`config.mk`:
```
export PLATFORM = asap7
export DESIGN_NAME = rob_commit_unit_flat
export DESIGN_NICKNAME = d
export VERILOG_FILES = /design/src/rtl/rob_commit_unit_pkg.sv /design/src/rtl/rob_commit_unit_if.sv /design/src/rtl/rob_ptr_ctrl.sv /design/src/rtl/rob_commit_unit.sv /design/src/flat_wrapper.sv
export SDC_FILE = /design/constraint.sdc
export NUM_CORES = 2
export LEC_CHECK = 0
export BUFFER_PORTS_ARGS = -buffer_cell BUFx2_ASAP7_75t_R
export CAP_MARGIN = 20
export CORE_MARGIN = 1
export CORE_UTILIZATION = 25
export CORNER = BC
export DETAILED_ROUTE_END_ITERATION = 8
export GPL_TIMING_DRIVEN = 0
export SYNTH_ARGS = -nofsm -noshare
export SYNTH_HDL_FRONTEND = slang
export SYNTH_HIERARCHICAL = 1
export SYNTH_MINIMUM_KEEP_SIZE = 0
export SYNTH_SLANG_ARGS = --single-unit
```
`constraint.sdc`:
```
# times in ps, capacitances in fF
create_clock -name clk -period 470 [get_ports clk]
set_clock_uncertainty 15 [all_clocks]
set_input_delay 94 -clock clk [delete_from_list [all_inputs] [get_ports clk]]
set_output_delay 94 -clock clk [all_outputs]
set_load 5 [all_outputs]
```
`src/rtl/rob_commit_unit_pkg.sv`:
```
// Shared RS/ROB types: row count, field widths, ROB entry layout and index type.
// rob_entry_t grows an exc bit when ROB_EXCEPTION_EN is defined.
package rob_commit_unit_pkg;
  localparam int ROB_ROW_COUNT = 64;
  localparam int ROB_DEPTH     = ROB_ROW_COUNT;
  localparam int IDX_W         = $clog2(ROB_DEPTH);
  localparam int PREG_W        = 6;
  localparam int PC_W          = 32;
  localparam int NUM_CMPL      = 2;

  typedef logic [IDX_W-1:0]  rob_idx_t;
  typedef logic [IDX_W:0]    rob_cnt_t;
  typedef logic [PREG_W-1:0] preg_t;
  typedef logic [PC_W-1:0]   pc_t;

  typedef struct packed {
    logic  used;
    preg_t destreg;
    preg_t old_destreg;
    pc_t   pc;
    logic  completed;
`ifdef ROB_EXCEPTION_EN
    logic  exc;
`endif
  } rob_entry_t;

  // Port 0 sits in the LSBs of the packed completion index bus.
  function automatic rob_idx_t cmpl_idx(input logic [NUM_CMPL*IDX_W-1:0] bus, input int port);
    return bus[port*IDX_W +: IDX_W];
  endfunction
endpackage

```
`src/rtl/rob_commit_unit_if.sv`:
```
// Dispatch/completion/retire bundle of the ROB; master = core side, slave = ROB.
// ROB_EXCEPTION_EN adds cmpl_exc, exc_valid and exc_pc.
interface rob_commit_unit_if;
  import rob_commit_unit_pkg::*;

  logic                      alloc_valid;
  logic                      alloc_ready;
  preg_t                     alloc_destreg;
  preg_t                     alloc_old_destreg;
  pc_t                       alloc_pc;
  rob_idx_t                  alloc_rob_idx;
  logic [NUM_CMPL-1:0]       cmpl_valid;
  logic [NUM_CMPL*IDX_W-1:0] cmpl_rob_idx;
  logic                      flush;
  logic                      retire_valid;
  rob_idx_t                  retire_rob_idx;
  preg_t                     retire_destreg;
  preg_t                     retire_old_destreg;
  pc_t                       retire_pc;
  rob_cnt_t                  count;
  logic                      empty;
  logic                      full;
`ifdef ROB_EXCEPTION_EN
  logic [NUM_CMPL-1:0]       cmpl_exc;
  logic                      exc_valid;
  pc_t                       exc_pc;
`endif

  modport master (
    output alloc_valid, alloc_destreg, alloc_old_destreg, alloc_pc,
    output cmpl_valid, cmpl_rob_idx, flush,
    input  alloc_ready, alloc_rob_idx,
    input  retire_valid, retire_rob_idx, retire_destreg, retire_old_destreg, retire_pc,
    input  count, empty, full
`ifdef ROB_EXCEPTION_EN
    , output cmpl_exc, input exc_valid, exc_pc
`endif
  );

  modport slave (
    input  alloc_valid, alloc_destreg, alloc_old_destreg, alloc_pc,
    input  cmpl_valid, cmpl_rob_idx, flush,
    output alloc_ready, alloc_rob_idx,
    output retire_valid, retire_rob_idx, retire_destreg, retire_old_destreg, retire_pc,
    output count, empty, full
`ifdef ROB_EXCEPTION_EN
    , input cmpl_exc, output exc_valid, exc_pc
`endif
  );
endinterface

```
`src/rtl/rob_ptr_ctrl.sv`:
```
// ROB head/tail/count bookkeeping; fire strobes are combinational from registered state.
// Allocation refused while full (no retire-to-alloc bypass); flush wins over everything.
module rob_ptr_ctrl
  import rob_commit_unit_pkg::*;
(
  input  logic     clk,
  input  logic     rst_n,
  input  logic     alloc_req,
  input  logic     retire_req,
  input  logic     flush,
  output rob_idx_t head,
  output rob_idx_t tail,
  output rob_cnt_t count,
  output logic     full,
  output logic     empty,
  output logic     alloc_fire,
  output logic     retire_fire
);
  assign full        = (count == rob_cnt_t'(ROB_DEPTH));
  assign empty       = (count == '0);
  assign alloc_fire  = alloc_req && !full && !flush;
  assign retire_fire = retire_req && !flush;

  always_ff @(posedge clk or negedge rst_n) begin
    if (!rst_n) begin
      head  <= '0;
      tail  <= '0;
      count <= '0;
    end else if (flush) begin
      head  <= '0;
      tail  <= '0;
      count <= '0;
    end else begin
      if (alloc_fire)  tail <= tail + rob_idx_t'(1);
      if (retire_fire) head <= head + rob_idx_t'(1);
      unique case ({alloc_fire, retire_fire})
        2'b10:   count <= count + rob_cnt_t'(1);
        2'b01:   count <= count - rob_cnt_t'(1);
        default: count <= count;
      endcase
    end
  end
endmodule

```
`src/rtl/rob_commit_unit.sv`:
```
// Reorder buffer rows + in-order retire; completion at edge N retires at edge N+1 at the earliest.
// Backpressure via alloc_ready (!full); ROB_EXCEPTION_EN makes a faulting head pulse exc_valid and self-flush.
module rob_commit_unit
  import rob_commit_unit_pkg::*;
(
  input logic              clk,
  input logic              rst_n,
  rob_commit_unit_if.slave rob
);
  rob_entry_t ent_q [ROB_DEPTH];
  rob_entry_t head_ent;
  rob_idx_t   head;
  rob_idx_t   tail;
  rob_cnt_t   count;
  logic       full;
  logic       empty;
  logic       alloc_fire;
  logic       retire_fire;
  logic       retire_req;
  logic       exc_fire;
  logic       flush_all;

  assign head_ent = ent_q[head];
`ifdef ROB_EXCEPTION_EN
  assign exc_fire = head_ent.used && head_ent.completed && head_ent.exc;
`else
  assign exc_fire = 1'b0;
`endif
  assign retire_req = head_ent.used && head_ent.completed && !exc_fire;
  assign flush_all  = rob.flush || exc_fire;

  rob_ptr_ctrl u_ptr (
    .clk         (clk),
    .rst_n       (rst_n),
    .alloc_req   (rob.alloc_valid),
    .retire_req  (retire_req),
    .flush       (flush_all),
    .head        (head),
    .tail        (tail),
    .count       (count),
    .full        (full),
    .empty       (empty),
    .alloc_fire  (alloc_fire),
    .retire_fire (retire_fire)
  );

  assign rob.alloc_ready   = !full;
  assign rob.alloc_rob_idx = tail;
  assign rob.count         = count;
  assign rob.empty         = empty;
  assign rob.full          = full;

  // Later writes win: a retiring head hit by a completion still clears, and alloc lands last.
  always_ff @(posedge clk or negedge rst_n) begin
    if (!rst_n) begin
      for (int i = 0; i < ROB_DEPTH; i++) ent_q[i] <= '0;
    end else if (flush_all) begin
      for (int i = 0; i < ROB_DEPTH; i++) begin
        ent_q[i].used      <= 1'b0;
        ent_q[i].completed <= 1'b0;
      end
    end else begin
      for (int p = 0; p < NUM_CMPL; p++) begin
        if (rob.cmpl_valid[p] && ent_q[cmpl_idx(rob.cmpl_rob_idx, p)].used) begin
          ent_q[cmpl_idx(rob.cmpl_rob_idx, p)].completed <= 1'b1;
`ifdef ROB_EXCEPTION_EN
          if (rob.cmpl_exc[p]) ent_q[cmpl_idx(rob.cmpl_rob_idx, p)].exc <= 1'b1;
`endif
        end
      end
      if (retire_fire) begin
        ent_q[head].used      <= 1'b0;
        ent_q[head].completed <= 1'b0;
      end
      if (alloc_fire) begin
        ent_q[tail].used        <= 1'b1;
        ent_q[tail].completed   <= 1'b0;
        ent_q[tail].destreg     <= rob.alloc_destreg;
        ent_q[tail].old_destreg <= rob.alloc_old_destreg;
        ent_q[tail].pc          <= rob.alloc_pc;
`ifdef ROB_EXCEPTION_EN
        ent_q[tail].exc         <= 1'b0;
`endif
      end
    end
  end

  always_ff @(posedge clk or negedge rst_n) begin
    if (!rst_n) begin
      rob.retire_valid       <= 1'b0;
      rob.retire_rob_idx     <= '0;
      rob.retire_destreg     <= '0;
      rob.retire_old_destreg <= '0;
      rob.retire_pc          <= '0;
    end else begin
      rob.retire_valid <= retire_fire;
      if (retire_fire) begin
        rob.retire_rob_idx     <= head;
        rob.retire_destreg     <= head_ent.destreg;
        rob.retire_old_destreg <= head_ent.old_destreg;
        rob.retire_pc          <= head_ent.pc;
      end
    end
  end

`ifdef ROB_EXCEPTION_EN
  always_ff @(posedge clk or negedge rst_n) begin
    if (!rst_n) begin
      rob.exc_valid <= 1'b0;
      rob.exc_pc    <= '0;
    end else begin
      rob.exc_valid <= exc_fire;
      if (exc_fire) rob.exc_pc <= head_ent.pc;
    end
  end
`endif
endmodule

```
`src/flat_wrapper.sv`:
```
// flat-port wrapper written by rule: the top's interface ports become plain ports
module rob_commit_unit_flat import rob_commit_unit_pkg::*;
  (clk, rst_n, rob_alloc_valid, rob_alloc_destreg, rob_alloc_old_destreg, rob_alloc_pc, rob_cmpl_valid, rob_cmpl_rob_idx, rob_flush, rob_alloc_ready, rob_alloc_rob_idx, rob_retire_valid, rob_retire_rob_idx, rob_retire_destreg, rob_retire_old_destreg, rob_retire_pc, rob_count, rob_empty, rob_full);
  rob_commit_unit_if rob_i ();
  input logic clk;
  input logic rst_n;
  input wire logic [$bits(rob_i.alloc_valid)-1:0] rob_alloc_valid;
  input wire logic [$bits(rob_i.alloc_destreg)-1:0] rob_alloc_destreg;
  input wire logic [$bits(rob_i.alloc_old_destreg)-1:0] rob_alloc_old_destreg;
  input wire logic [$bits(rob_i.alloc_pc)-1:0] rob_alloc_pc;
  input wire logic [$bits(rob_i.cmpl_valid)-1:0] rob_cmpl_valid;
  input wire logic [$bits(rob_i.cmpl_rob_idx)-1:0] rob_cmpl_rob_idx;
  input wire logic [$bits(rob_i.flush)-1:0] rob_flush;
  output wire logic [$bits(rob_i.alloc_ready)-1:0] rob_alloc_ready;
  output wire logic [$bits(rob_i.alloc_rob_idx)-1:0] rob_alloc_rob_idx;
  output wire logic [$bits(rob_i.retire_valid)-1:0] rob_retire_valid;
  output wire logic [$bits(rob_i.retire_rob_idx)-1:0] rob_retire_rob_idx;
  output wire logic [$bits(rob_i.retire_destreg)-1:0] rob_retire_destreg;
  output wire logic [$bits(rob_i.retire_old_destreg)-1:0] rob_retire_old_destreg;
  output wire logic [$bits(rob_i.retire_pc)-1:0] rob_retire_pc;
  output wire logic [$bits(rob_i.count)-1:0] rob_count;
  output wire logic [$bits(rob_i.empty)-1:0] rob_empty;
  output wire logic [$bits(rob_i.full)-1:0] rob_full;
  assign rob_i.alloc_valid = rob_alloc_valid;
  assign rob_i.alloc_destreg = rob_alloc_destreg;
  assign rob_i.alloc_old_destreg = rob_alloc_old_destreg;
  assign rob_i.alloc_pc = rob_alloc_pc;
  assign rob_i.cmpl_valid = rob_cmpl_valid;
  assign rob_i.cmpl_rob_idx = rob_cmpl_rob_idx;
  assign rob_i.flush = rob_flush;
  assign rob_alloc_ready = rob_i.alloc_ready;
  assign rob_alloc_rob_idx = rob_i.alloc_rob_idx;
  assign rob_retire_valid = rob_i.retire_valid;
  assign rob_retire_rob_idx = rob_i.retire_rob_idx;
  assign rob_retire_destreg = rob_i.retire_destreg;
  assign rob_retire_old_destreg = rob_i.retire_old_destreg;
  assign rob_retire_pc = rob_i.retire_pc;
  assign rob_count = rob_i.count;
  assign rob_empty = rob_i.empty;
  assign rob_full = rob_i.full;
  rob_commit_unit u_core (.clk(clk), .rst_n(rst_n), .rob(rob_i));
endmodule
```
==> results.md <==
* Syn_area_per_cell at 0.138 sq um
* Clock sinks at 3014
* Post-synthesis cell count at 16700
* Outcome: finished with violations
* Critical hold path startpoint: rob_alloc_pc[7]
* P per Cell Area at 7350 nW/um^2
* Num CTS Buffers at 169
* Netlist cell types at 48
* I/O pins at 129
* Setup slack after layout at -58.2 ps
* Chip height at 98.2 um
* CP max-delay cell: OA211x2
* DR vias at 208000
* Register bit total from synthesis at 3014
* Antenna cell count at 0
* GRT M4 Usage at 0.116
* Vias per cell at 9.65
* Final Hold Fails at 0
* Nets at 20300
* Worst min path class: in -> reg
* Final Setup Violations at 596
* Unrepaired setup endpoints after global routing: yes
* Pre-CTS WS at -194 ps
* Register area share after synthesis at 0.494
* Area growth from synthesis to layout at 13.6%
* Most frequent cells in the layout: DFFASRHQNx1 (3014), TIEHIx1 (3014), AO21x1 (2966)
* RR Startpoint: u_core/u_ptr/head[2]
* Clock tree from TritonCTS: done
* Port Buffers at 77
* Hold slack at 31.6 ps
* Number of global-route vias before repair at 155000
* Kind of end point of the critical path: register
* Max_cap viols at 0
* Area leader, netlist: DFFASRHQNx1
* Synth top area share at 0.494
* CP peak stage delay at 55 ps
* CTS root buf: BUFx24
* Hold depth at 3
* Global-route wire length before repair at 147000 um
* Startpoint types: register
* Family with the most delay on the worst path: buffers and inverters
* WP buf/inv at 6
* Top cells by area, synth: DFFASRHQNx1 (49%), AO21x1 (11%), NOR2x1 (9.7%), OA211x2 (7.6%), NAND2x1 (5.5%)
* FMAX at 1890 MHz
* DRC Markers at 0
* Fill cells at 40500
* Required @ worst endpoint at 568 ps
* Pre-antenna DRT Iters at 6
* Tightest Pin Transition at 342 ps
* Gr busiest metal: M2
* Top FF cell, synth: DFFASRHQNx1
* Tmin final at 528 ps
* Critical Path Fanout Max at 19
* YS warnings at 34
* Worst r2r dst: u_core/rob.retire_pc[2]
* Max Root-Sink Buffers at 4
* FP Rows at 356
* DR WL/cell at 5.52 um
* GR M2 Demand/Resource at 0.257
* Worst reg-to-reg path cell count at 13
* Die area at 9650 sq um
* Total Wirelength at 119000 um
* Async S/R FF share, synth at 1.00
* Total Neg Setup Slack at -12755 ps
* Gr usage total at 0.140
* Largest net degree at the start of global routing at 121
* CTS clk-pin slew, worst paths at 14 ps
* Post-Syn Area at 2310 sq um
* Initial Util at 0.250
* VDD IR-drop max at 6.88 mV
* Critical path type: reg -> reg
* Failing checks: slew limit, setup timing
* Worst R2R Setup Slack at -58 ps
* Crit path cell chain: INVx3, BUFx3, BUFx4f, BUFx12f, OA211x2, OR3x1, AO32x1, OR4x1, OA21x2, AND2x6, BUFx6f, BUFx12f, OA21x2
* Post-route ant nets at 0
* Leakage at 1.58 uW
* Core ar. at 9240 sq um
* Crit path arrival time at 626 ps
* WHS Endpoint: u_core/ent_q[2722]
* GR M3 Demand/Resource at 0.253
* Slew Limit Fails at 41
* H-Tree Level Count at 4
* Skew-Pair Late Insertion Delay at 131 ps
* Die Wd at 98.2 um
* Grt total ovfl at 0
* Layout cell share with drive strength beyond 1 at 0.210
* Worst relative slew slack at -0.0681
* Routability cong. at 0.738
* Detailed-placement wirelength estimate at 88700 um
* First DRT Iteration DRCs at 7296
* Crit share post-route at 1.12
==> cells by family (layout without fill, tap and decap cells) <==
logic type,count (synthesis),in the layout,synth area share
other,2,3014,0.0000378
flip-flops,3014,3014,0.494
AO/OA/AOI/OAI,4923,4923,0.213
buffers and inverters,3242,3832,0.0823
AND/OR/NAND/NOR,5535,5535,0.210
adder cells (fa/ha/maj),1,1,0.0000882
XOR/XNOR,6,6,0.000416
==> synthesized netlist by cell type (5+ instances only) <==
library cell	number
INVx1	1622
OR2x2	40
NOR2x1	2557
AO221x1	56
NAND2x1	1456
AO32x1	43
BUFx6f	10
AND2x2	233
OA21x2	87
AND4x1	14
AND3x1	387
OA22x2	12
XNOR2x2	5
AOI21x1	47
BUFx3	15
DFFASRHQNx1	3014
AOI221x1	13
BUFx2	1586
OAI21x1	39
OR4x1	68
OAI22x1	17
AOI211x1	15
OA211x2	1511
AO33x2	98
NAND3x1	6
OR3x1	759
AO21x1	2975
==> stage by stage <==
stage               power [uW]  utilization  cells  area [sq um]
global route             19500        0.285  21600          2630
CTS                      19100        0.283  21500          2620
floorplan                 9220            -  19700          2450
finish                   19300        0.285  21600          2630
detailed placement        9780        0.271  21100          2500
global placement         11000        0.269  21100          2490
==> state kept, by name (all words and copies together), names as in the netlist <==
| name | flops |
|---|---|
| u_core/ent_q | 2944 |
| u_core/rob.retire_pc | 32 |
| u_core/u_ptr/count | 7 |
| u_core/rob.retire_destreg | 6 |
| u_core/rob.retire_old_destreg | 6 |
| u_core/rob.retire_rob_idx | 6 |
| u_core/u_ptr/head | 6 |
| u_core/u_ptr/tail | 6 |
| u_core/rob.retire_valid | 1 |
==> worst max-delay path by stage <==
stage	start	end	slack, ps	cells after the start
after floorplan	u_core/u_ptr/head[0]	u_core/u_ptr/count[6]	1	21
after global placement	rst_n	u_core/ent_q[1076]	-4844	1
after detailed placement	u_core/u_ptr/head[2]	u_core/rob.retire_pc[4]	-194	17
after CTS	u_core/u_ptr/head[0]	u_core/ent_q[782]	-35	19
after global routing	u_core/u_ptr/head[1]	u_core/u_ptr/count[6]	-33	17
final	u_core/u_ptr/head[2]	u_core/rob.retire_pc[2]	-58	13
==> power breakdown <==
| part | internal, uW | leakage [uW] | switching [uW] |
|---|---|---|---|
| Sequential | 8060 | 0.378 | 95.2 |
| Combinational | 448 | 1.11 | 1120 |
| Clock | 5730 | 0.0954 | 3890 |
==> layer usage <==
| metal | routed length, um | vias to the layer above |
|---|---|---|
| M2 | 29600 | 117000 |
| M7 | 29 | - |
| M3 | 50700 | 27000 |
| M5 | 10400 | 462 |
| M4 | 28000 | 4260 |
| M6 | 508 | 27 |
| M1 | - | 59300 |
==> tightest hold or removal path: stages <==
cell	delay, ps
BUFx2	34
AND2x2	30
AO21x1	13
==> area by class of cell <==
class | instances | area (sq um) | area share
Buffer | 1594 | 129 | 0.0491
Multi-Input combinational cell | 10500 | 983 | 0.374
Timing Repair Buffer | 308 | 38.9 | 0.0148
Timing Repair inverter | 1 | 0.0875 | 0.0000333
Inverter | 1626 | 71.6 | 0.0272
Clock buffer | 255 | 88.6 | 0.0337
Clock inverter | 48 | 8.40 | 0.00319
Tie cell | 3014 | 132 | 0.0501
Sequential cell | 3014 | 1140 | 0.434
Tap cell | 1249 | 36.4 | 0.0138
==> repair_timing <==
| action | CTS | global route |
|---|---|---|
| hold buffers | 102 | 0 |
| setup buffers | 45 | 27 |
| setup endpoints to repair | 248 | 849 |
| cloned | 4 | 20 |
| hold endpoints to repair | 592 | 0 |
| pin swaps | 122 | 46 |
(Power assumes the default switching activity.)
